--- config.mk ---
export PLATFORM = asap7
export DESIGN_NAME = cic_integ_decim
export DESIGN_NICKNAME = d
export VERILOG_FILES = /design/src/rtl/cic_integ_decim.sv
export SDC_FILE = /design/constraint.sdc
export NUM_CORES = 1
export LEC_CHECK = 0
export BUFFER_PORTS_ARGS = -buffer_cell BUFx2_ASAP7_75t_R
export CAP_MARGIN = 10
export CORE_MARGIN = 3
export CORE_UTILIZATION = 50
export CORNER = BC
export CTS_CLUSTER_SIZE = 20
export DETAILED_ROUTE_END_ITERATION = 10
export PLACE_DENSITY = 0.73
export SYNTH_ARGS = -nofsm -noshare
export SYNTH_HDL_FRONTEND = slang
export SYNTH_SLANG_ARGS = --single-unit
--- constraint.sdc ---
# times in ps, capacitances in fF
create_clock -name clk -period 260 [get_ports clk]
set_input_delay 0 -clock clk [delete_from_list [all_inputs] [get_ports clk]]
set_output_delay 0 -clock clk [all_outputs]
set_load 0.5 [all_outputs]
--- src/rtl/cic_integ_decim.sv ---
// CIC integrator + decimator: wrapping signed accumulator, emits every 2^os_sel accepted samples.
// Latency: the R-th accepted sample appears on data_out one clk after it is accepted.
// No backpressure: every dout_valid strobe must be taken by the comb stage.
module cic_integ_decim #(
  parameter int IW   = 4,
  parameter int ACCW = 23,
  parameter int FW   = 2
) (
  input  logic            clk,
  input  logic            reset_n,
  input  logic [2:0]      os_sel,
  input  logic            din_valid,
  input  logic [IW-1:0]   din,
  output logic            dout_valid,
  output logic [ACCW-1:0] data_out,
  output logic [FW-1:0]   flag_out
);

  logic [ACCW-1:0] acc;
  logic [ACCW-1:0] acc_n;
  logic [ACCW-1:0] din_ext;
  logic [5:0]      cnt;
  logic [5:0]      r_m1;
  logic [2:0]      os_sel_q;
  logic [FW-1:0]   flag;
  logic [FW-1:0]   flag_n;
  logic            enabled;
  logic            changed;
  logic            accept;
  logic            ovf;
  logic            unf;
  logic            last;

  assign enabled = (os_sel != 3'd0) && (os_sel != 3'd7);
  assign changed = (os_sel != os_sel_q);
  assign accept  = din_valid && enabled && !changed;

  assign din_ext = {{(ACCW-IW){din[IW-1]}}, din};
  assign acc_n   = acc + din_ext;

  // Signed wrap: two same-sign operands producing the opposite sign.
  assign ovf = !acc[ACCW-1] && !din[IW-1] &&  acc_n[ACCW-1];
  assign unf =  acc[ACCW-1] &&  din[IW-1] && !acc_n[ACCW-1];

  // Next wrap flag: bit 1 records direction, bit 0 toggles once per wrap.
  always_comb begin
    flag_n = flag;
    if (ovf) begin
      flag_n = {1'b0, ~flag[0]};
    end else if (unf) begin
      flag_n = {1'b1, ~flag[0]};
    end
  end

  // Terminal count R-1 for the current decimation ratio; only used while enabled.
  always_comb begin
    r_m1 = 6'd0;
    case (os_sel)
      3'd1: r_m1 = 6'd1;
      3'd2: r_m1 = 6'd3;
      3'd3: r_m1 = 6'd7;
      3'd4: r_m1 = 6'd15;
      3'd5: r_m1 = 6'd31;
      3'd6: r_m1 = 6'd63;
      default: r_m1 = 6'd0;
    endcase
  end

  assign last = (cnt == r_m1);

  // Track the previous ratio select so a change can restart the frame.
  always_ff @(posedge clk or negedge reset_n) begin
    if (!reset_n) begin
      os_sel_q <= 3'd0;
    end else begin
      os_sel_q <= os_sel;
    end
  end

  // Integrate, count accepted samples and register the decimated output.
  always_ff @(posedge clk or negedge reset_n) begin
    if (!reset_n) begin
      acc        <= '0;
      cnt        <= 6'd0;
      flag       <= '0;
      data_out   <= '0;
      flag_out   <= '0;
      dout_valid <= 1'b0;
    end else if (!enabled) begin
      // Disabled: everything cleared, matching the comb stage's history clear.
      acc        <= '0;
      cnt        <= 6'd0;
      flag       <= '0;
      data_out   <= '0;
      flag_out   <= '0;
      dout_valid <= 1'b0;
    end else if (changed) begin
      // Ratio change: drop the partial frame, keep the last emitted output.
      acc        <= '0;
      cnt        <= 6'd0;
      flag       <= '0;
      dout_valid <= 1'b0;
    end else if (accept) begin
      acc  <= acc_n;
      flag <= flag_n;
      if (last) begin
        // Accumulator keeps running across emits; comb stage differences outputs.
        cnt        <= 6'd0;
        data_out   <= acc_n;
        flag_out   <= flag_n;
        dout_valid <= 1'b1;
      end else begin
        cnt        <= cnt + 6'd1;
        dout_valid <= 1'b0;
      end
    end else begin
      dout_valid <= 1'b0;
    end
  end

endmodule

Word-level counts from Yosys, hierarchy flattened

Cells that the tools add are included.
W data, S select, Z words.

Flip-flop bits (word level): 60
Bits of input ports: 10
Output and inout bits: 26

$add $sub $neg: 2
Eq/ne operators: 13
Mux-type cells: 25
Bitwise logic cells: 1
Reductions and logical operators: 13

Operators with widths:

| kind                  | number |
|---|---|
| $mux W23              | 7 |
| $pmux W6 S6           | 1 |
| $mux W6               | 4 |
| $add A23 B23 Y23      | 1 |
| $mux W2               | 9 |
| $eq A3 B3 Y1 const B  | 3 |
| $logic_and A1 B1 Y1   | 7 |
| $add A6 B1 Y6 const B | 1 |
| $eq A3 B2 Y1 const B  | 2 |
| $eq A6 B6 Y1          | 1 |
| $logic_not A1 Y1      | 4 |
| $mux W1               | 4 |
| $ne A2 B1 Y1 const B  | 2 |
| $eq A3 B1 Y1 const B  | 1 |
| $ne A3 B1 Y1 const B  | 1 |
| $ne A3 B3 Y1          | 1 |
| $ne A3 B3 Y1 const B  | 1 |
| $reduce_and A3 Y1     | 1 |
| $reduce_bool A3 Y1    | 1 |
| $ne A2 B2 Y1 const B  | 1 |
| $not A1 Y1            | 1 |

Logic depth before layout (Yosys ltp)

Gate-level depths: netlist (run 1).

Word-level depth: 9
Depth in mapped cells: 11
Gate-level depth less buffers: 10

Worst setup path after synthesis (run 1)

No wires, ideal clock.

Path kind: register to register
Start: register acc[0]
End: register data_out[14]
Library setup time: 14.9 ps
Arrival: 260.3 ps
Required time: 245.1 ps
Path slack: -15.2 ps
Cell stages (with the launch flop): 12
Clock period less this slack: 275.2 ps
Path through: DFFASRHQNx1 > INVx1 > AND2x2 > FAx1 > INVx1 > MAJx2 > OA211x2 > AO21x1 > BUFx3 > XNOR2x2 > XNOR2x2 > AO32x1

Cells in the longest elaborated chain, start to end: 5

Ends and longest elaborated chain:

| item                   | RTL line | source |
|---|---|---|
| from (decl)            | 19       | `logic [ACCW-1:0] acc;` |
| from (signal assigned) | 104      | `acc <= acc_n;` |
| $add A23 B23 Y23       | 39       | `assign acc_n = acc + din_ext;` |
| $mux W23               | 106      | `if (last) begin` |
| $mux W23               | 103      | `end else if (accept) begin` |
| $mux W23               | 97       | `end else if (changed) begin` |
| $mux W23               | 89       | `end else if (!enabled) begin` |
| to (signal assigned)   | 109      | `data_out <= acc_n;` |
| to (decl)              | 15       | `output logic [ACCW-1:0] data_out,` |

No other way between the ends. The select of a mux whose other input is x is not followed.
A chain may end at the register's enable or synchronous reset.

Worst setup path in the final report (run 1)

Start: register acc[0]
End: register data_out[20]

Same word-level chain as after synthesis.

==> metrics.yaml, run 1 <==
route:
  drt_wl_total_microns: 1480
  drt_pass1_iterations: 4
  wl_per_cell_microns: 2.03
  vias_per_cell: 7.18
  num_vias: 5214
  drt-initial-drc-count: 156
  route.detailed.drc: 0
  drtAntennaViolNets: 0
yosys:
  synth.avg_cell_area_sq_um: 0.132
  syn_inst: 514
  yosysSeqAreaShare: 0.336
  ys.flop_type: "DFFASRHQNx1"
  async_flop_share: 1.00
  synth_area_sq_um: 67.7
  ys_ff_latch: 60
  yosysUniqueCellTypes: 39
  yosysWarningCount: 1
layout:
  fin_util: 0.602
  layout_common_cells: "INVx1, DFFASRHQNx1, TIEHIx1"
  n_antenna_cell: 0
  nets: 648
  final_common_cell: "INVx1"
  fin_cells: 726
  design_area_sq_um: 79.2
  drive_gt1_frac: 0.329
  syn2layout_area_growth_pct: 17.0
placed_design:
  dp_hpwl_microns: 1150
  place_congestion: 0.554
  io_buffers: 35
  dpl_worst_slack_ps: 2.95
  postPlaceCellArea_sq_um: 75.3
  place_inst: 687
cts:
  htreeDepth: 3
  cts_num_sinks: 60
  clk_pin_slew_worst_paths_ps: 16
  cts_root_buffer: "BUFx4"
  cts_tree: "built"
  clkLatencyLatePin_ps: 47
  cts_made_buffers: 9
  cts_setup_buffers: 0
  clock_path_buffers: 2
outcome:
  outcome: "finished, final reports clean"
floorplanning:
  start_util: 0.515
  die_h_microns: 17.6
  rows: 42
  dieArea_sq_um: 311
  ioPinCount: 36
  core-area_sq_um: 132
  die_w_microns: 17.6
power_and_ir_drop:
  p_leak_nw: 45.4
  ir_drop_uv: 3470
  p_int_mw: 0.511
  clkPwrFrac: 0.447
  switching_power_mw: 0.253
  swShare: 0.332
  p_seq_frac: 0.276
  powerDensity_mw_per_mm2: 9640
  comb_power_share: 0.277
  finalPower_mw: 0.764
worst_setup_path:
  path_max_fanout: 4
  start_kind: "flop"
  crit_path_cell_trace: "INVx1 > AND2x2 > FAx1 > INVx1 > MAJx2 > OA211x2 > BUFx3 > OA211x2 > OR2x2 > NAND3x1 > AO32x1"
  slowest_delay_ps: 44
  arrival_ps: 291
  worstPathRequired_ps: 293
  critical_path_class: "reg -> reg"
  reg2reg_from: "acc[0]"
  worst_path_max_delay_cell: "DFFASRHQNx1"
  startpoint: "acc[0]"
  end_kind: "flop"
job:
  drv_cap: 0
sta:
  hold_viol_final: 0
  tightest_slew_ps: 97.6
  setup_viol: 0
  period_share: 0.990
  relSlewSlack: 0.695
  fin_worst_skew_ps: 2.87
  fin_crit_ps: 257
  rsz0062_at_grt: "yes"
  worst_slack_ps: 2.55
  maxSlewViolCount: 0
  max_freq_ghz: 3.88
grt:
  grt-ovfl-total: 0
  grt_pass1_wl_microns: 2340
  grt_pass1_vias: 4760
  grtUsageTotal: 0.0583
  grt_max_degree: 33
min_path:
  hold_path_class: "in -> reg"
  min-delay-start: "os_sel[1]"
## registers in the layout (all words and copies together) (netlist names)
signal / flops
data_out: 23
cnt: 6
os_sel_q: 3
flag: 2
dout_valid: 1
acc: 23
flag_out: 2
## kinds of logic (layout without fill, tap and decap cells)
logic type | count (synthesis) | in the layout | synth area share
other | 1 | 60 | 0.000646
AND/OR/NAND/NOR | 170 | 170 | 0.238
XOR/XNOR | 37 | 37 | 0.0876
adder cells (fa/ha/maj) | 4 | 4 | 0.00882
buffers and inverters | 104 | 173 | 0.0893
AO/OA/AOI/OAI | 138 | 138 | 0.240
flip-flops | 60 | 60 | 0.336
## what timing repair did
action / CTS / global route
gates resized for setup: 1 / 2
endpoints found under the setup margin: 1 / 4
hold buffers: 23 / 0
hold endpoints to repair: 40 / 0
pin swaps: 0 / 2
## layout make-up
| type | count | area, sq um |
|---|---|---|
| Tap cell | 84 | 2.45 |
| Sequential cell | 60 | 22.7 |
| Inverter | 65 | 2.89 |
| Clock buffer | 15 | 2.10 |
| Fill cell | 691 | 52.4 |
| Multi-Input combinational cell | 349 | 38.9 |
| Timing Repair Buffer | 92 | 7.44 |
| Clock inverter | 1 | 0.0875 |
| Tie cell | 60 | 2.62 |
## per-layer routing
metal	GRT usage	wire length [microns]
M7	0	0
M6	0	0
M5	0.0172	38
M4	0.0161	132
M3	0.127	786
M2	0.121	520
## worst paths after layout
check	endpoint	slack [ps]	cells past startpoint
max	data_out[20]	3	11
max in group asynchronous	acc[6]	223	5
min	os_sel_q[1]	2	4
min reg2reg	data_out[16]	39	1
max reg2reg	data_out[20]	3	11
min in group asynchronous	data_out[20]	9	6
## power by group through the flow
stage                     clock (mW)  sequential [mW]  combinational (mW)
after floorplan                    0            0.213               0.173
after global placement             0            0.216               0.200
after detailed placement           0            0.216               0.202
final                          0.342            0.211               0.212
after global routing           0.357            0.211               0.221
after CTS                      0.346            0.211               0.210
## critical path: cells and delay by family (launching register included)
family                   cells  cell delay [ps]
AO/OA/AOI/OAI                3               69
adder cells (fa/ha/maj)      2               41
buffers and inverters        3               39
flip-flops                   1               44
AND/OR/NAND/NOR              3               50
## cell usage after synthesis (2+ instances only)
library cell / n / share of area
AND5x1: 5 / 0.0086
AND4x1: 12 / 0.018
AO21x1: 29 / 0.037
AOI211x1: 5 / 0.013
OA211x2: 8 / 0.014
BUFx2: 28 / 0.030
MAJx2: 3 / 0.0058
OR2x2: 5 / 0.0065
NAND2x1: 20 / 0.026
AO31x2: 2 / 0.0069
AO22x1: 4 / 0.0077
NAND3x1: 6 / 0.014
BUFx6f: 2 / 0.0043
BUFx3: 7 / 0.0090
OAI21x1: 19 / 0.033
AO32x1: 22 / 0.038
INVx2: 2 / 0.0017
NOR3x1: 4 / 0.0095
OA21x2: 18 / 0.027
XNOR2x2: 29 / 0.069
NOR2x1: 20 / 0.026
OR5x1: 5 / 0.0086
BUFx4f: 2 / 0.0034
AO221x1: 6 / 0.013
OR3x1: 29 / 0.037
XOR2x2: 8 / 0.019
OAI22x1: 8 / 0.017
AOI22x1: 2 / 0.0043
INVx1: 63 / 0.041
DFFASRHQNx1: 60 / 0.34
OR4x1: 4 / 0.0060
AND2x2: 25 / 0.032
AND3x1: 34 / 0.044
AOI21x1: 13 / 0.022
## through the flow
stage	setup TNS [ps]	hold WS, ps
2_1_floorplan	-34.6	-16.9
3_3_place_gp	0	10.3
3_5_place_dp	0	10.4
4_1_cts	0	0.0100
5_1_grt	-4.14	0.511
6_report	0	1.63
No activity file was read; power rests on OpenSTA's default activity.
==> run 2, diff against run 1 <==
--- a/config.mk
+++ b/config.mk
@@ -7,5 +7,5 @@
 export LEC_CHECK = 0
-export BUFFER_PORTS_ARGS = -buffer_cell BUFx2_ASAP7_75t_R
+export BUFFER_PORTS_ARGS = -buffer_cell BUFx4_ASAP7_75t_R
 export CAP_MARGIN = 10
-export CORE_MARGIN = 3
+export CORE_MARGIN = 1.2
 export CORE_UTILIZATION = 50
==> constraint.sdc (replaced) <==
# times in ps, capacitances in fF
create_clock -name clk -period 260 [get_ports clk]
set_input_delay 78 -clock clk [delete_from_list [all_inputs] [get_ports clk]]
set_output_delay 78 -clock clk [all_outputs]
set_load 0.5 [all_outputs]
==> metrics.yaml, run 2 (synthesis gave the netlist of run 1 again) <==
outcome:
  outcome: "finished, final reports clean"
power_and_ir_drop:
  comb_power_share: 0.310  # +0.033
  swShare: 0.342  # +0.0104
  p_int_mw: 0.486  # -4.9%
  p_seq_frac: 0.286  # +0.010
  clkPwrFrac: 0.403  # -0.044
  powerDensity_mw_per_mm2: 8910  # -7.6%
  switching_power_mw: 0.253  # -0.35%
  p_leak_nw: 50.4  # +11%
  ir_drop_uv: 3190  # -7.9%
worst_setup_path:
  r2r_end: "data_out[14]"
  arrival_ps: 286  # -5 ps
  worstPathRequired_ps: 293  # about the same
  end_kind: "flop"
  critical_path_class: "reg -> reg"
  start_kind: "flop"
  path_max_fanout: 3  # -1
  reg2reg_from: "acc[0]"
  r2r_slack_ps: 7  # +4 ps
  worstRegToRegCells: 10  # -1
layout:
  final_common_cell: "BUFx3"
  syn2layout_area_growth_pct: 22.3
  fin_cells: 749  # +3.2%
  nets: 671  # +3.5%
  layout_common_cells: "BUFx3, INVx1, DFFASRHQNx1, TIEHIx1, BUFx4"
  drive_gt1_frac: 0.362  # +0.0337
  fin_util: 0.632  # +0.0302
  reg.largest.list: "acc: 23 flops, data_out: 23 flops, cnt: 6 flops"
  design_area_sq_um: 82.8  # +4.5%
  n_antenna_cell: 0  # unchanged
placed_design:
  io_buffers: 35  # unchanged
  dp_hpwl_microns: 1130  # -1.6%
  place_inst: 732  # +6.6%
  postPlaceCellArea_sq_um: 80.8  # +7.3%
  place_congestion: 0.563  # +1.6%
  dpl_worst_slack_ps: -34.1  # -37.0 ps
cts:
  clk_pin_slew_worst_paths_ps: 15  # about the same
  cts_tree: "built"
  clock_path_buffers: 2  # unchanged
  clkLatencyLatePin_ps: 47  # about the same
  ctsHoldBuffers: 0  # -100%
  htreeDepth: 3  # unchanged
  cts_made_buffers: 9  # unchanged
  cts_num_sinks: 60  # unchanged
  cts_root_buffer: "BUFx4"
min_path:
  hold_path_depth: 1  # -3
  hold_path_class: "reg -> reg"
  min-delay-start: "data_out[17]"
  worstHoldEndpoint: "data_out[17]"
sta:
  setup_viol: 0  # unchanged
  worst_slack_ps: 7.04  # +4.49 ps
  tightest_slew_ps: 123  # +25.7 ps
  fin_crit_ps: 253  # -4.49 ps
  period_share: 0.973  # -0.0173
  timing.hold.ws_ps: 39.3  # +37.7 ps
  rsz0062_at_grt: "no"
  relSlewSlack: 0.615  # -0.0803
  fin_worst_skew_ps: 3.30  # +0.438 ps
  maxSlewViolCount: 0  # unchanged
  hold_viol_final: 0  # unchanged
  max_freq_ghz: 3.95  # +1.8%
floorplanning:
  core-area_sq_um: 131  # -0.46%
  rows: 42  # unchanged
  dieArea_sq_um: 197  # -37%
  ioPinCount: 36  # unchanged
  die_w_microns: 14.0  # -20%
  die_h_microns: 14.0  # -20%
  start_util: 0.517  # +0.00240
route:
  wl_per_cell_microns: 1.98  # -2.6%
  drt_pass1_iterations: 4  # unchanged
  drtAntennaViolNets: 0  # unchanged
  route.detailed.drc: 0  # unchanged
  drt_wl_total_microns: 1480  # +0.47%
  vias_per_cell: 7.33  # +2.0%
  drt-initial-drc-count: 75  # -52%
  num_vias: 5487  # +5.2%
grt:
  grt-ovfl-total: 0  # unchanged
  grt_max_degree: 61  # +85%
  grt_pass1_wl_microns: 2360  # +1.0%
  grtUsageTotal: 0.0935  # +0.0352
  grt_pass1_vias: 5027  # +5.6%
job:
  drv_cap: 0  # unchanged
## run 2: cell count changes in the layout (fill, tap and decap cells not counted), moves of 3 or more
cell	previous run	this run
INVx2	1	4
BUFx2	59	4
BUFx4	9	44
BUFx6f	4	9
BUFx3	30	71
INVx1	63	60
## run 2: timing repair
item	in CTS	in global routing
resized for setup	0	4
setup endpoints to repair	0	10
setup buffers	0	1
## run 2: routing by layer
metal  global-route usage  routed length, microns  share of wire
M7                      0                       0              0
M6                      0                       0              0
M5                 0.0277                      37          0.025
M4                 0.0227                     133          0.090
M3                  0.202                     795           0.54
M2                  0.201                     518           0.35
## run 2: worst max path at each step
stage,from,to,slack [ps]
floorplan,din[0],data_out[14],-31
global placement,din[0],acc[18],-32
detailed placement,din[0],data_out[18],-34
CTS,acc[0],acc[18],0.9
global route,acc[0],data_out[20],0.03
finish,acc[0],data_out[14],7
## run 2: critical path, cell delays in order, from the launching register on
cell,delay [ps]
DFFASRHQNx1,46
INVx2,10
AND2x4,15
FAx1,18
INVx1,12
MAJx2,24
OA211x2,25
AO21x2,23
XNOR2x2,26
XNOR2x2,22
AO32x1,17
## run 2: layout make-up
type	count	area [sq um]
sequential	60	22.7
clock buffer	16	1.85
tie	60	2.62
fill	733	48.2
timing repair buffer	115	11.1
multi-input combinational	349	39.1
tap	84	2.45
inverter	65	2.93
## run 2: through the flow
| stage | total power, mW | TNS [ps] |
|---|---|---|
| after floorplan | 0.389 | -347 |
| after global placement | 0.441 | -947 |
| after global routing | 0.761 | 0 |
| after detailed placement | 0.444 | -1042 |
| final | 0.738 | 0 |
| after CTS | 0.739 | 0 |
## run 2: power groups by stage
stage                     Combinational, mW  Sequential [mW]  Clock (mW)
final                                 0.229            0.211       0.298
after floorplan                       0.176            0.213           0
after global placement                0.225            0.217           0
after global routing                  0.239            0.212       0.311
after detailed placement              0.227            0.217           0
after CTS                             0.227            0.211       0.300
==> run 3, diff against run 2 <==
CORE_UTILIZATION = 55   (was 50)
GPL_TIMING_DRIVEN = 0   (was not set)
PLACE_DENSITY = 0.78   (was 0.73)
==> metrics.yaml, run 3 (synthesis gave the netlist of run 1 again) <==
layout:
  fin_cells: 711  # -5.1%
  drive_gt1_frac: 0.328  # -0.0344
  nets: 639  # -4.8%
  syn2layout_area_growth_pct: 18.2
  layout_common_cells: "INVx1, DFFASRHQNx1, TIEHIx1"
  seqCellArea_sq_um: 22.7  # unchanged
  reg.largest.list: "acc: 23 flops, data_out: 23 flops, cnt: 6 flops"
  n_antenna_cell: 0  # unchanged
  nFillCells: 652  # -11%
  multi_input_area_sq_um: 39.1  # unchanged
grt:
  use_m2: 0.218  # +0.0176
  grt_max_degree: 61  # unchanged
  grt.m4_usage: 0.0232  # +0.000508
  grt_pass1_vias: 4924  # -2.0%
  grt-ovfl-total: 0  # unchanged
  use_m3: 0.221  # +0.0187
  grt_pass1_wl_microns: 2350  # -0.59%
  grtUsageTotal: 0.101  # +0.00760
  grt_busiest_layer: "M3"
sta:
  period_share: 1.01  # +0.0338
  rsz0062_at_grt: "yes"
  worst_slack_ps: -1.74  # -8.78 ps
  fin_crit_ps: 262  # +8.78 ps
  max_freq_ghz: 3.82  # -3.4%
  maxSlewViolCount: 0  # unchanged
  hold_viol_final: 0  # unchanged
  tightest_slew_ps: 129  # +6.13 ps
  setup_viol: 1  # +1
  fin_worst_skew_ps: 3.67  # +0.362 ps
  fin_tns_setup_ps: -1.74  # -1.74 ps
  relSlewSlack: 0.595  # -0.0192
route:
  wl_per_cell_microns: 2.12  # +6.8%
  route.detailed.drc: 0  # unchanged
  vias_per_cell: 7.54  # +3.0%
  drt_pass1_iterations: 4  # unchanged
  drtAntennaViolNets: 0  # unchanged
  num_vias: 5364  # -2.2%
  drt-initial-drc-count: 156  # +110%
  drt_wl_total_microns: 1500  # +1.3%
cts:
  cts_made_buffers: 9  # unchanged
  cts_num_sinks: 60  # unchanged
  clock_path_buffers: 2  # unchanged
  cts_root_buffer: "BUFx4"
  htreeDepth: 3  # unchanged
  ctsHoldBuffers: 0  # unchanged
  clk_pin_slew_worst_paths_ps: 15  # about the same
  cts_tree: "built"
  clkLatencyLatePin_ps: 47  # about the same
floorplanning:
  die_h_microns: 13.5  # -3.9%
  start_util: 0.569  # +0.0525
  rows: 40  # -4.8%
  die_w_microns: 13.5  # -3.9%
  core-area_sq_um: 119  # -9.2%
  ioPinCount: 36  # unchanged
  dieArea_sq_um: 182  # -7.6%
worst_setup_path:
  arrival_ps: 295  # +9 ps
  path_max_fanout: 7  # +4
  worstPathRequired_ps: 293  # about the same
  critical_path_class: "reg -> reg"
  start_kind: "flop"
  end_kind: "flop"
power_and_ir_drop:
  p_leak_nw: 47.8  # -5.1%
  finalPower_mw: 0.733  # -0.70%
  ir_drop_uv: 6110  # +91%
  powerDensity_mw_per_mm2: 9160  # +2.7%
placed_design:
  dp_hpwl_microns: 1100  # -2.3%
  io_buffers: 33  # -5.7%
  place_inst: 686  # -6.3%
  place_congestion: 0.592  # +5.2%
job:
  drv_cap: 0  # unchanged
outcome:
  outcome: "finished, violations left"
  violations: "setup timing"
min_path:
  hold_path_class: "in -> reg"
[run 3: cell count changes in the layout (fill, tap and decap cells not counted)]
cell,before,now
BUFx3,71,11
AND4x2,0,1
BUFx4,44,42
BUFx8,1,3
BUFx2,4,26
AND4x1,12,11
BUFx6f,9,11
AO21x2,3,2
AO21x1,26,27
INVx2,4,3
BUFx12f,0,2
INVx3,1,2
[run 3: critical path: stages, from the launching register on]
cell	delay (ps)
DFFASRHQNx1	47
INVx2	10
AND2x4	16
FAx1	19
INVx1	11
MAJx2	23
OA211x2	24
AO21x1	18
BUFx6f	16
XNOR2x2	24
XNOR2x2	21
AO32x1	17
[run 3: layout make-up]
cell class	count	share of cell area
clock buffers	14	0.0239
multi-input cells	349	0.489
repair buffers	44	0.0546
flip-flops and latches	60	0.284
well taps	80	0.0291
plain buffers	39	0.0497
inverters	65	0.0368
tie cells	60	0.0328
[run 3: path summary, 6_finish.rpt]
check / to / slack [ps] / startpoint / cells after the start
max in group asynchronous: os_sel_q[0] / 178 / reset_n / 1
worst min-delay path: os_sel_q[0] / 36 / os_sel[0] / 1
worst min register to register: data_out[16] / 40 / data_out[16] / 1
worst max register to register: data_out[14] / -2 / acc[0] / 11
worst max-delay path: data_out[14] / -2 / acc[0] / 11
min in group asynchronous: data_out[12] / 49 / reset_n / 1
[run 3: layer usage]
metal	vias to the layer above	wire, microns	share of wire
M2	2979	496	0.33
M7	-	0	0
M6	0	2	0.0013
M5	3	48	0.032
M3	363	796	0.53
M1	1969	-	-
M4	50	160	0.11
[run 3: through the flow]
step | utilization | worst slack (ps) | cell area, sq um | hold WS (ps)
3_5_place_dp | 0.647 | -65.5 | 76.9 | 39.2
4_1_cts | 0.667 | -0.260 | 79.3 | 34.6
6_report | 0.673 | -1.74 | 80.0 | 35.8
5_1_grt | 0.673 | -6.52 | 80.0 | 32.6
3_3_place_gp | 0.647 | -62.2 | 76.9 | 38.5
2_1_floorplan | - | -30.9 | 71.2 | 37.3
[run 3: where the power goes]
group	total, mW	internal (mW)	switching (mW)
Sequential	0.208	0.204	0.00442
Clock	0.309	0.185	0.124
Combinational	0.216	0.0975	0.119
Total	0.733	0.486	0.247
[run 3: repair_timing]
action / CTS / global route
setup buffers: 4 / 6
setup endpoints to repair: 12 / 8
gates resized for setup: 3 / 4
pin swaps: 4 / 4
gates cloned: 0 / 1
